File: src/rtl/screen_phase_compositor.sv
// Game-phase sequencer (TITLE/PLAY/DYING/GAMEOVER) and per-phase pixel-layer
// arbiter feeding a registered r/g/b output toward the VGA DAC.
module screen_phase_compositor #(
  parameter int unsigned DYING_FRAMES    = 120,
  parameter int unsigned OVER_MIN_FRAMES = 60,
  parameter logic [9:0]  BG_COLOR        = 10'h000
) (
  input  logic        clk,
  input  logic        reset_n,
  input  logic        frame_tick,
  input  logic        start_btn,
  input  logic [9:0]  life_point,
  input  logic [29:0] title_rgb,
  input  logic [29:0] sprite_rgb,
  input  logic [29:0] hud_rgb,
  input  logic [29:0] over_rgb,
  input  logic        title_printed,
  input  logic        sprite_printed,
  input  logic        hud_printed,
  input  logic        over_printed,
  output logic [9:0]  r,
  output logic [9:0]  g,
  output logic [9:0]  b,
  output logic [1:0]  phase,
  output logic        title_en,
  output logic        play_en,
  output logic        over_en,
  output logic        game_restart
);

  typedef enum logic [1:0] {TITLE = 2'd0, PLAY = 2'd1, DYING = 2'd2, GAMEOVER = 2'd3} phase_t;

  localparam logic [7:0] DYING_LAST = 8'(DYING_FRAMES - 1);
  localparam logic [7:0] OVER_MIN   = 8'(OVER_MIN_FRAMES);

  phase_t      state, state_nxt;
  logic        start_d, start_rise, restart_nxt;
  logic [7:0]  frame_cnt;
  logic [29:0] pix_sel;
  logic [9:0]  r_nxt;

  assign start_rise = start_btn & ~start_d;

  always_comb begin
    state_nxt = state;
    case (state)
      TITLE:    if (start_rise) state_nxt = PLAY;
      PLAY:     if (life_point == 10'd0) state_nxt = DYING;
      DYING:    if (frame_tick && frame_cnt == DYING_LAST) state_nxt = GAMEOVER;
      GAMEOVER: if (start_rise && frame_cnt >= OVER_MIN) state_nxt = TITLE;
      default:  state_nxt = TITLE;
    endcase
    restart_nxt = (state == TITLE) && (state_nxt == PLAY);
  end

  // Layer selection uses the current phase register, so a phase change shows
  // up in the pixel registered one cycle after the transition edge.
  always_comb begin
    pix_sel = {3{BG_COLOR}};
    case (state)
      TITLE:       if (title_printed) pix_sel = title_rgb;
      PLAY, DYING: begin
        if (hud_printed)         pix_sel = hud_rgb;
        else if (sprite_printed) pix_sel = sprite_rgb;
      end
      GAMEOVER: begin
        if (over_printed)        pix_sel = over_rgb;
        else if (hud_printed)    pix_sel = hud_rgb;
      end
      default: pix_sel = {3{BG_COLOR}};
    endcase
    r_nxt = pix_sel[29:20];
    if (state == DYING && frame_cnt[3]) r_nxt = 10'h3ff;
  end

  always_ff @(posedge clk or negedge reset_n) begin
    if (!reset_n) begin
      state        <= TITLE;
      start_d      <= 1'b1;
      frame_cnt    <= 8'd0;
      game_restart <= 1'b0;
      r            <= BG_COLOR;
      g            <= BG_COLOR;
      b            <= BG_COLOR;
    end else begin
      state        <= state_nxt;
      start_d      <= start_btn;
      game_restart <= restart_nxt;
      if (state_nxt != state)                     frame_cnt <= 8'd0;
      else if (frame_tick && frame_cnt != 8'hff)  frame_cnt <= frame_cnt + 8'd1;
      r <= r_nxt;
      g <= pix_sel[19:10];
      b <= pix_sel[9:0];
    end
  end

  assign phase    = state;
  assign title_en = (state == TITLE);
  assign play_en  = (state == PLAY) || (state == DYING);
  assign over_en  = (state == GAMEOVER);

endmodule

File: config.mk
export PLATFORM = ihp-sg13g2
export DESIGN_NAME = screen_phase_compositor
export DESIGN_NICKNAME = d
export VERILOG_FILES = /design/src/rtl/screen_phase_compositor.sv
export SDC_FILE = /design/constraint.sdc
export NUM_CORES = 1
export LEC_CHECK = 0
export ABC_CLOCK_PERIOD_IN_PS = 1200
export BUFFER_PORTS_ARGS = -buffer_cell sg13g2_buf_4
export CORE_MARGIN = 20
export CORE_UTILIZATION = 30
export CTS_CLUSTER_DIAMETER = 40
export DETAILED_ROUTE_END_ITERATION = 16
export GPL_TIMING_DRIVEN = 0
export HOLD_SLACK_MARGIN = 0.03
export PLACE_DENSITY = 0.58
export SYNTH_ARGS = -nofsm -noshare
export SYNTH_HDL_FRONTEND = slang
export SYNTH_SLANG_ARGS = --single-unit
File: constraint.sdc
create_clock -name clk -period 1.2 [get_ports clk]
set_input_delay 0.06 -clock clk [delete_from_list [all_inputs] [get_ports clk]]
set_output_delay 0.06 -clock clk [all_outputs]
set_load 0.02 [all_outputs]
* After elaboration in Yosys (flattened, before gate mapping)
Cells that the tools add are included.
Word-level totals: memories kept 0, memory bits (writable) 0, register bits after elaboration 42, input bits 138, ROM bits 0, word-level logic and storage cells 42, bits in latches 0
Operators by class: multiplexer cells 14, reduce and logical (&&, ||, !) cells 10, $mul 0, $add $sub $neg 1, shift operators 0, eq/ne operators 7, bitwise logic cells 2, magnitude comparators 1, div/mod/pow operators 0
Operator list (number):
- $mux W30 | 5
- $pmux W30 S3 | 1
- $mux W8 | 2
- $logic_not A10 Y1 | 1
- $mux W10 | 1
- $add A8 B1 Y8 const B | 1
- $eq A8 B7 Y1 const B | 1
- $ge A8 B6 Y1 const B | 1
- $mux W2 | 4
- $ne A8 B8 Y1 const B | 1
- $pmux W2 S4 | 1
- $logic_and A1 B1 Y1 | 5
- $eq A2 B1 Y1 const B | 2
- $eq A2 B2 Y1 const B | 2
- $logic_not A2 Y1 | 1
- $ne A2 B2 Y1 | 1
- $reduce_bool A2 Y1 | 1
- $reduce_or A2 Y1 | 1
- $and A1 B1 Y1 | 1
- $logic_or A1 B1 Y1 | 1
- $not A1 Y1 | 1

* Logic depth before layout (Yosys ltp)
Gate-level depths: netlist (run 1).
depth after elaboration 7, depth in mapped cells 6

* Worst setup path before layout (run 1)
Ideal clock, no wire load.
kind flip-flop to flip-flop, start reg frame_cnt[3], end reg frame_cnt[3], arrival time 0.835 ns, setup time 0.126 ns, buffers on the path 1, period minus slack after synthesis 0.961 ns, stages on the path, launching flop included 6, data required time 1.074 ns, path slack 0.239 ns, path through dfrbpq_1 and3_2 nand3_1 a221oi_1 buf_2 nor4_1
Between the ends: word-level cells in the longest chain between the ends 6, elaborated cells on any way between the ends 14, classes of those cells 1 x add/sub; 1 x order compare; 3 x eq/ne; 5 x mux; 4 x reduce/logical
RTL lines:
- start, declared | RTL line 38 | logic [7:0] frame_cnt;
- start signal, assigned | RTL line 90 | else if (frame_tick && frame_cnt != 8'hff) frame_cnt <= frame_cnt + 8'd1;
- $ge A8 B6 Y1 or $eq A8 B7 Y1 (tied branches) | RTL line 50, 49
- $logic_and A1 B1 Y1, on equally long branches | RTL line 50, 49
- $mux W2, on equally long branches | RTL line 50, 49
- $pmux W2 S4 | RTL line 46 | case (state)
- $ne A2 B2 Y1 | RTL line 89 | if (state_nxt != state) frame_cnt <= 8'd0;
- $mux W8 or $reduce_bool A2 Y1 (tied branches)
Several ways; a longest one is shown, not always the timed one. The select of a mux whose other input is x is not followed. A chain may end at the register's enable or synchronous reset.

* Worst setup path after layout (run 1)
start reg state[0] (netlist: phase[0]), end reg r[1]
Between the ends: word-level cells in the longest chain between the ends 4, elaborated cells on any way between the ends 8, classes of those cells 3 x eq/ne; 2 x mux; 3 x reduce/logical
RTL lines:
- start, declared | RTL line 36 | phase_t state, state_nxt;
- start signal, assigned | RTL line 86 | state <= state_nxt;
- $eq A2 B2 Y1 or $eq A2 B1 Y1 (tied branches) | RTL line 60, 73
- $reduce_or A2 Y1 | RTL line 60 | case (state)
- $pmux W30 S3 | RTL line 60
- $mux W10 * | RTL line 73 | if (state == DYING && frame_cnt[3]) r_nxt = 10'h3ff;
- named net r_nxt[1] | RTL line 40 | logic [9:0] r_nxt;
- end signal, assigned | RTL line 91 | r <= r_nxt;
- end, declared | RTL line 21 | output logic [9:0] r,
Mark *: on every way through the listed nets, which the timed path passes. The rest lies on a longest branch.

==> impl_metrics.tcl, run 1 <==
set metrics [dict create \
    num_tap_cells 0 \
    postPlaceCellArea_um2 8236 \
    synth_cell_types 29 \
    vias 3748 \
    routedWlPerCell_um 30.87 \
    die_y_um 174.8 \
    worst_ir_drop_vdd_mv 24.41 \
    power.density_nw_per_um2 806.6 \
    final_util 0.4925 \
    grt_use_total 0.08333 \
    wirelength_um 19140 \
    post-dp-hpwl_um 16260 \
    worstPathArrival_ps 1220 \
    start_util 0.3154 \
    stdcell_count 620 \
    cts_buffers 9 \
    grt_pass1_vias 3974 \
    fp.dieW_um 174.8 \
    via_per_inst 6.045 \
    worstPathCellList "buf_8 -> buf_4 -> nor2_1 -> buf_1 -> buf_2 -> a22oi_1 -> a21o_1" \
    core-area_um2 17270 \
    overflow 0 \
    final_common_cell "buf_4" \
    status "finished clean" \
    hold_viol 0 \
    slowest_stage "dfrbpq_2" \
    hold_class "in -> reg" \
    grt_max_degree 9 \
    synth.net_count 527 \
    yosys_warnings 1 \
    nets 754 \
    final.setup_skew_ps 7.049 \
    avgSynthCellArea_um2 14.01 \
    postRouteAntennaNets 0 \
    dr.pass1.iters 4 \
    final_area_um2 8508 \
    clock_latency_ps 230 \
    dieArea_um2 30540 \
    cts_tree "done" \
    max_slew_margin 0.9023 \
    path_class "reg -> reg" \
    io_pins 174 \
    fmax_mhz 910.9 \
    port_buffers 171 \
    synthFlopType "dfrbpq_1" \
    synthCells 389 \
    post-route-period-util 0.9148 \
    dp.cells 602 \
    cp.required_ps 1320 \
    rsz0062_at_grt "no" \
    cts_max_path_buffers 2 \
    drt_iter0_markers 121 \
    synth_seq_cells 42 \
    drc 0 \
    crit_path_start_kind "register" \
    finalMaxSlewViolations 0 \
    syn_to_final_growth_pct 56.14 \
    cp_max_fo 8 \
    max_slew.worst_pin.slew_ps 245.0 \
    cts_sinks 42 \
    cp-end-kind "register" \
    fin_tns_setup_ps 0 \
    diodes 0 \
    clk_pin_slew_ps 50 \
    gp_congestion 0.5862 \
    htree_levels 3 \
    cts_root_buf "buf_4" \
    grt_pass1_wl_um 28350 \
    synth.yosys.seq_area_share 0.3777 \
    n_fill_cell 1067 \
    leakagePower_nw 605.5 \
    rows 34 \
    netlist_area_um2 5449 \
    critical-path-max-stage-delay_ps 200 \
    antenna_found_initial 0 \
    layout_common_cells "buf_4, buf_1, o21ai_1, a21oi_1, dfrbpq_1" \
    finalCriticalPeriod_ps 1098 \
    power.total_mw 6.862 \
    drv_fanout 0 \
    setup_viol 0 \
    maxCapViolations 0 \
    layout-drive-gt1-share 0.3387 \
]
report_power, final:
| group | internal (mW) | switching (mW) |
|---|---|---|
| registers | 2.76 | 0.162 |
| clock network | 0.291 | 0.332 |
| logic | 1.56 | 1.76 |
| total | 4.61 | 2.26 |
cells by family after synthesis:
family | Yosys count | share of synthesized area
AND/OR/NAND/NOR | 120 | 0.2062
flip-flops | 42 | 0.3777
multiplexers | 1 | 0.003330
AO/OA/AOI/OAI | 181 | 0.3489
buffers and inverters | 45 | 0.06394
per-stage QoR:
step                      hold WS [ps]  worst slack, ps
final                            64.27            102.2
after global routing             43.61            13.08
after CTS                        52.37            1.021
after detailed placement         189.3           -118.0
after global placement           187.3            95.45
after floorplan                  110.8            239.2
routing by layer:
layer / GRT usage / share of wire / vias up / wire length (um)
Metal5: 0 / 0 / - / 0
Metal1: - / - / 1928 / -
Metal4: 0 / 0.013 / 0 / 257
Metal2: 0.2107 / 0.54 / 1744 / 10360
Metal3: 0.1317 / 0.45 / 76 / 8521
cells in the mapped netlist, types with 3 or more instances:
master,n,area share
nor2_1,5,0.0067
nor4_1,5,0.010
nand2b_1,4,0.0067
nand3_1,5,0.0083
nor2b_1,22,0.037
nor3_1,5,0.0083
nand3b_1,11,0.026
and4_1,3,0.0080
dfrbpq_1,42,0.38
nand4_1,4,0.0080
a21o_1,30,0.070
inv_1,7,0.0070
o21ai_1,57,0.095
and2_1,22,0.037
buf_1,27,0.036
nand2_1,27,0.036
a21oi_1,53,0.088
a22oi_1,20,0.040
a221oi_1,21,0.056
buf_2,10,0.017
sequential cells by signal, summed over array words and instances, names as in the netlist:
signal,count
b,10
g,10
r,10
frame_cnt,8
phase,2
game_restart,1
start_d,1
path summary, 6_finish.rpt:
check                          endpoint  slack, ps  cells past startpoint         start
setup / recovery                   r[1]        100                      7      phase[0]
hold / removal                     b[1]         60                      3  title_rgb[1]
setup reg to reg                   r[1]        100                      7      phase[0]
hold reg to reg            frame_cnt[4]        350                      2  frame_cnt[4]
max in group asynchronous          b[5]        420                      4       reset_n
min in group asynchronous          r[6]        210                      2       reset_n
critical path, delay by kind of cell (launching register included):
family | cells | cell delay [ps]
and+or+nand+nor | 1 | 110
DFF | 1 | 200
buffers and inverters | 4 | 480
AOI/OAI and AO/OA | 2 | 210
area by class of cell:
cell class	instances	area, um2	share of cell area
repair buffers	216	2865	0.3367
flip-flops and latches	42	2063	0.2425
inverters	7	38.10	0.004479
clock buffers	9	130.6	0.01536
clock inverters	6	32.66	0.003839
plain buffers	38	315.7	0.03711
multi-input cells	302	3063	0.3600
repair_timing:
action	4_1_cts	5_1_grt
setup buffers	0	1
resized for setup	5	15
endpoints found under the hold margin	2	0
endpoints found under the setup margin	25	35
hold buffers	2	0
(Power assumes the default switching activity.)
==> run 2: changes to the inputs <==
--- a/config.mk
+++ b/config.mk
@@ -7,13 +7,15 @@
 export LEC_CHECK = 0
 export ABC_CLOCK_PERIOD_IN_PS = 1200
 export BUFFER_PORTS_ARGS = -buffer_cell sg13g2_buf_4
+export CELL_PAD_IN_SITES_DETAIL_PLACEMENT = 0
+export CELL_PAD_IN_SITES_GLOBAL_PLACEMENT = 1
 export CORE_MARGIN = 20
 export CORE_UTILIZATION = 30
 export CTS_CLUSTER_DIAMETER = 40
 export DETAILED_ROUTE_END_ITERATION = 16
 export GPL_TIMING_DRIVEN = 0
 export HOLD_SLACK_MARGIN = 0.03
-export PLACE_DENSITY = 0.58
+export PLACE_DENSITY = 0.75
 export SYNTH_ARGS = -nofsm -noshare
 export SYNTH_HDL_FRONTEND = slang
 export SYNTH_SLANG_ARGS = --single-unit
==> run 2 against run 1 <==
Against the previous run:
- cell area decreased by 0.45%
- combinational power decreased by 2%
- power down 0.45%
- first-iteration DRC count rose by 40%
- maximum frequency grew 0.23%
- largest power group unchanged
==> impl_metrics.tcl, run 2 (same netlist as run 1, synthesis figures left out) <==
set metrics [dict create \
    worstPathArrival_ps 1220 \
    htree_levels 3 \
    power.density_nw_per_um2 806.6 \
    drv_fanout 0 \
    hold_class "in -> reg" \
    gp_congestion 0.5824 \
    postRouteAntennaNets 0 \
    via_per_inst 5.940 \
    leakagePower_nw 610.1 \
    layout_common_cells "buf_4, buf_1, o21ai_1, a21oi_1, dfrbpq_1" \
    rsz0062_at_grt "no" \
    dr.pass1.iters 4 \
    final_common_cell "buf_4" \
    syn_to_final_growth_pct 55.44 \
    clock_latency_ps 230 \
    routedWlPerCell_um 30.68 \
    p_comb_frac 0.479 \
    die_y_um 174.8 \
    max_slew_margin 0.8874 \
    maxCapViolations 0 \
    cp.required_ps 1320 \
    cts_max_path_buffers 2 \
    cts_sinks 42 \
    wirelength_um 18990 \
    intPower_mw 4.587 \
    grt_pass1_wl_um 28050 \
    grt_pass1_vias 3947 \
    power_frac_clock 0.093 \
    drc 0 \
    place_ws_ps -123.0 \
    status "finished clean" \
    clk_pin_slew_ps 50 \
    drt_iter0_markers 170 \
    p_seq_frac 0.428 \
    layout-drive-gt1-share 0.3344 \
    fp.dieW_um 174.8 \
    dieArea_um2 30540 \
    max_slew.worst_pin.slew_ps 282.3 \
    overflow 0 \
    io_pins 174 \
    rows 34 \
    switchingPower_mw 2.244 \
    core-area_um2 17270 \
    num_tap_cells 0 \
    fmax_mhz 913.0 \
    final.setup_skew_ps 9.318 \
    post-dp-hpwl_um 16050 \
    cts_buffers 9 \
    n_fill_cell 1062 \
    antenna_found_initial 0 \
    cp_max_fo 8 \
    timing.hold.ws_ps 47.87 \
    cts_root_buf "buf_4" \
    finalMaxSlewViolations 0 \
    diodes 0 \
    swShare 0.3285 \
    crit_path_start_kind "register" \
    worst_slack_ps 104.7 \
    port_buffers 171 \
    multi_input_area_um2 3043 \
    worst_ir_drop_vdd_mv 19.90 \
    regArea_um2 2061 \
    final_util 0.4903 \
    cts_tree "done" \
    power.total_mw 6.832 \
    grt_use_total 0.08295 \
    finalCriticalPeriod_ps 1095 \
    reg_top3 "b x10, g x10, r x10" \
    nets 753 \
    cp-end-kind "register" \
    setup_viol 0 \
    vias 3677 \
    post-route-period-util 0.9128 \
    path_class "reg -> reg" \
    hold_viol 0 \
    grt_max_degree 11 \
    start_util 0.3154 \
]
[run 2: path summary, 6_finish.rpt]
path | to | startpoint | slack, ps | cells after the start
min in group asynchronous | r[7] | reset_n | 260 | 2
worst min-delay path | frame_cnt[0] | frame_tick | 50 | 3
worst max-delay path | r[8] | phase[0] | 100 | 7
max in group asynchronous | g[3] | reset_n | 300 | 5
worst min register to register | frame_cnt[4] | frame_cnt[4] | 340 | 2
worst max register to register | r[8] | phase[0] | 100 | 7
[run 2: critical path, stage by stage (launching register included)]
cell      delay (ps)
dfrbpq_1         200
buf_8             80
buf_4             90
nor2_1           110
buf_1            150
buf_2            160
a22oi_1           80
a21o_1           120
[run 2: final cells by class]
type / instances / area share
multi-input cells: 302 / 0.3593
repair buffers: 215 / 0.3368
flip-flops and latches: 42 / 0.2434
plain buffers: 38 / 0.03685
clock buffers: 9 / 0.01542
inverters: 7 / 0.004499
clock inverters: 6 / 0.003856
[run 2: per-layer routing]
| metal | GRT usage | up-vias | wire length, um |
|---|---|---|---|
| Metal5 | 0 | - | 0 |
| Metal2 | 0.2095 | 1685 | 10190 |
| Metal1 | - | 1925 | - |
| Metal4 | 0 | 0 | 390 |
| Metal3 | 0.1313 | 67 | 8408 |
[run 2: through the flow]
step / cells / area [um2] / TNS [ps]
2_1_floorplan: 389 / 5449 / 0
3_3_place_gp: 560 / 7931 / 0
3_5_place_dp: 601 / 8228 / -926.6
4_1_cts: 617 / 8417 / 0
5_1_grt: 619 / 8470 / 0
6_report: 619 / 8470 / 0
[run 2: power by group through the flow]
stage	Combinational, mW	Sequential (mW)	Clock (mW)
after global placement	3.02	2.94	0
after floorplan	1.33	3.21	0
after global routing	3.54	2.96	0.704
after CTS	3.24	2.92	0.648
after detailed placement	3.21	2.94	0
final	3.27	2.92	0.633
[run 2: timing repair]
action                     in CTS  in global routing
gates resized for setup         5                 10
hold buffers                    1                  1
setup endpoints to repair      18                 26
hold endpoints to repair        1                  1
setup buffers                   0                  0
==> run 3: changes to the inputs <==
--- a/config.mk
+++ b/config.mk
@@ -6,16 +6,16 @@
 export NUM_CORES = 1
 export LEC_CHECK = 0
 export ABC_CLOCK_PERIOD_IN_PS = 1200
-export BUFFER_PORTS_ARGS = -buffer_cell sg13g2_buf_4
 export CELL_PAD_IN_SITES_DETAIL_PLACEMENT = 0
 export CELL_PAD_IN_SITES_GLOBAL_PLACEMENT = 1
 export CORE_MARGIN = 20
 export CORE_UTILIZATION = 30
 export CTS_CLUSTER_DIAMETER = 40
 export DETAILED_ROUTE_END_ITERATION = 16
+export DONT_BUFFER_PORTS = 1
 export GPL_TIMING_DRIVEN = 0
 export HOLD_SLACK_MARGIN = 0.03
-export PLACE_DENSITY = 0.75
+export PLACE_DENSITY = 0.6
 export SYNTH_ARGS = -nofsm -noshare
 export SYNTH_HDL_FRONTEND = slang
 export SYNTH_SLANG_ARGS = --single-unit
==> run 3 against run 2 <==
Against the previous run:
- the flow now finishes with violations (max-fanout violations)
- via count is 9.1% lower
- count of clock-buffer cells in the layout stayed put
- sequential share of layout area is 6.1 points higher
- sequential cell count stayed put
- critical path type unchanged
==> impl_metrics.tcl, run 3 (same netlist as run 1, synthesis figures left out) <==
set metrics [dict create \
    status "finished with violations" \
    violations "max-fanout violations" \
    cts_setup_buffers 0 \
    overflow 0 \
    power.total_mw 6.120 \
    cts_root_buf "buf_4" \
    drt_iter0_markers 155 \
    post-dp-hpwl_um 15150 \
    reg2reg_depth 7 \
    gp_congestion 0.5686 \
    cp.required_ps 1320 \
    worst_ir_drop_vdd_mv 5.103 \
    timing.hold.ws_ps 43.95 \
    via_per_inst 6.850 \
    layout-drive-gt1-share 0.09016 \
    crit_path_start_kind "register" \
    final_util 0.3926 \
    worst_slack_ps 84.57 \
    cts_max_path_buffers 2 \
    routedWlPerCell_um 37.92 \
    drv_fanout 1 \
    hold_viol 0 \
    core-area_um2 17270 \
    final_common_cell "o21ai_1" \
    layout_common_cells "o21ai_1, a21oi_1, buf_1, dlygate4sd3_1, dfrbpq_1" \
    finalCriticalPeriod_ps 1115 \
    place_ws_ps -251.4 \
    worstHoldStart "title_rgb[29]" \
    startpoint "phase[1]" \
    maxCapViolations 0 \
    die_y_um 174.8 \
    final.setup_skew_ps 8.204 \
    dieArea_um2 30540 \
    postRouteAntennaNets 0 \
    grt_pass1_vias 3513 \
    syn_to_final_growth_pct 24.48 \
    power.density_nw_per_um2 902.4 \
    diodes 0 \
    max_slew.worst_pin.slew_ps 219.6 \
    post-route-period-util 0.9295 \
    wirelength_um 18510 \
    leakagePower_nw 690.8 \
    cts_buffers 9 \
    worstPathArrival_ps 1240 \
    fmax_mhz 896.5 \
    cp_max_fo 8 \
    nets 622 \
    port_buffers 0 \
    holdPathStages 3 \
    fp.dieW_um 174.8 \
    drc 0 \
    clock_latency_ps 230 \
    cts_tree "done" \
    r2r_start "phase[1]" \
    rsz0062_at_grt "no" \
    n_fill_cell 1125 \
    reg_top3 "b x10, g x10, r x10" \
    io_pins 174 \
    setup_viol 0 \
    hold_class "in -> reg" \
    path_class "reg -> reg" \
    htree_levels 3 \
    num_tap_cells 0 \
    max_slew_margin 0.9124 \
    grt_pass1_wl_um 26700 \
    clk_pin_slew_ps 50 \
    dp.cells 424 \
    stdcell_count 488 \
    cts_sinks 42 \
    antenna_found_initial 0 \
    grt_max_degree 43 \
    rows 34 \
    dr.pass1.iters 4 \
    start_util 0.3154 \
    vias 3343 \
    finalMaxSlewViolations 0 \
    cp-end-kind "register" \
    grt_use_total 0.08006 \
]
[run 3: changes by cell type in the layout (fill, tap and decap cells not counted), moves of 3 or more]
cell and change:
dlygate4sd3_1 +46, buf_1 -10, buf_2 -3, buf_4 -165
[run 3: repair_timing]
action | 4_1_cts | 5_1_grt
setup endpoints to repair | 37 | 37
hold buffers | 44 | 5
hold endpoints to repair | 74 | 45
resized for setup | 12 | 16
[run 3: worst max-delay path, cell delays in order (launching register included)]
cell	delay, ps
dfrbpq_2	250
buf_2	120
buf_4	110
inv_1	70
nor2_2	100
buf_4	150
a22oi_1	80
a21o_1	130
[run 3: path summary, 6_finish.rpt]
kind,to,slack (ps)
max,r[8],80
min,r[9],40
max reg2reg,r[8],80
min reg2reg,frame_cnt[4],340
max in group asynchronous,g[9],670
min in group asynchronous,r[0],480
[run 3: final cells by class]
cell class | instances | area (um2) | share of cell area
clock buffer | 9 | 130.6 | 0.01926
multi-input combinational | 302 | 3050 | 0.4497
inverter | 7 | 39.92 | 0.005885
buffer | 38 | 317.5 | 0.04682
timing repair buffer | 84 | 1149 | 0.1693
sequential | 42 | 2063 | 0.3042
clock inverter | 6 | 32.66 | 0.004815
[run 3: power breakdown]
part	switching, mW	internal (mW)
clock	0.342	0.291
combinational	1.22	0.938
sequential	0.559	2.77
[run 3: through the flow]
step / TNS (ps) / instance area, um2
after CTS: 0 / 6612
after global placement: -5.746 / 5449
after floorplan: 0 / 5449
final: 0 / 6782
after detailed placement: -3923 / 5703
after global routing: 0 / 6782
[run 3: metal layers]
| layer | vias to the layer above | share of wire | GRT usage | routed length (um) |
|---|---|---|---|---|
| Metal5 | - | 0 | 0 | 0 |
| Metal3 | 122 | 0.44 | 0.1235 | 8051 |
| Metal4 | 0 | 0.038 | 0 | 707 |
| Metal2 | 1561 | 0.53 | 0.2064 | 9746 |
| Metal1 | 1660 | - | - | - |
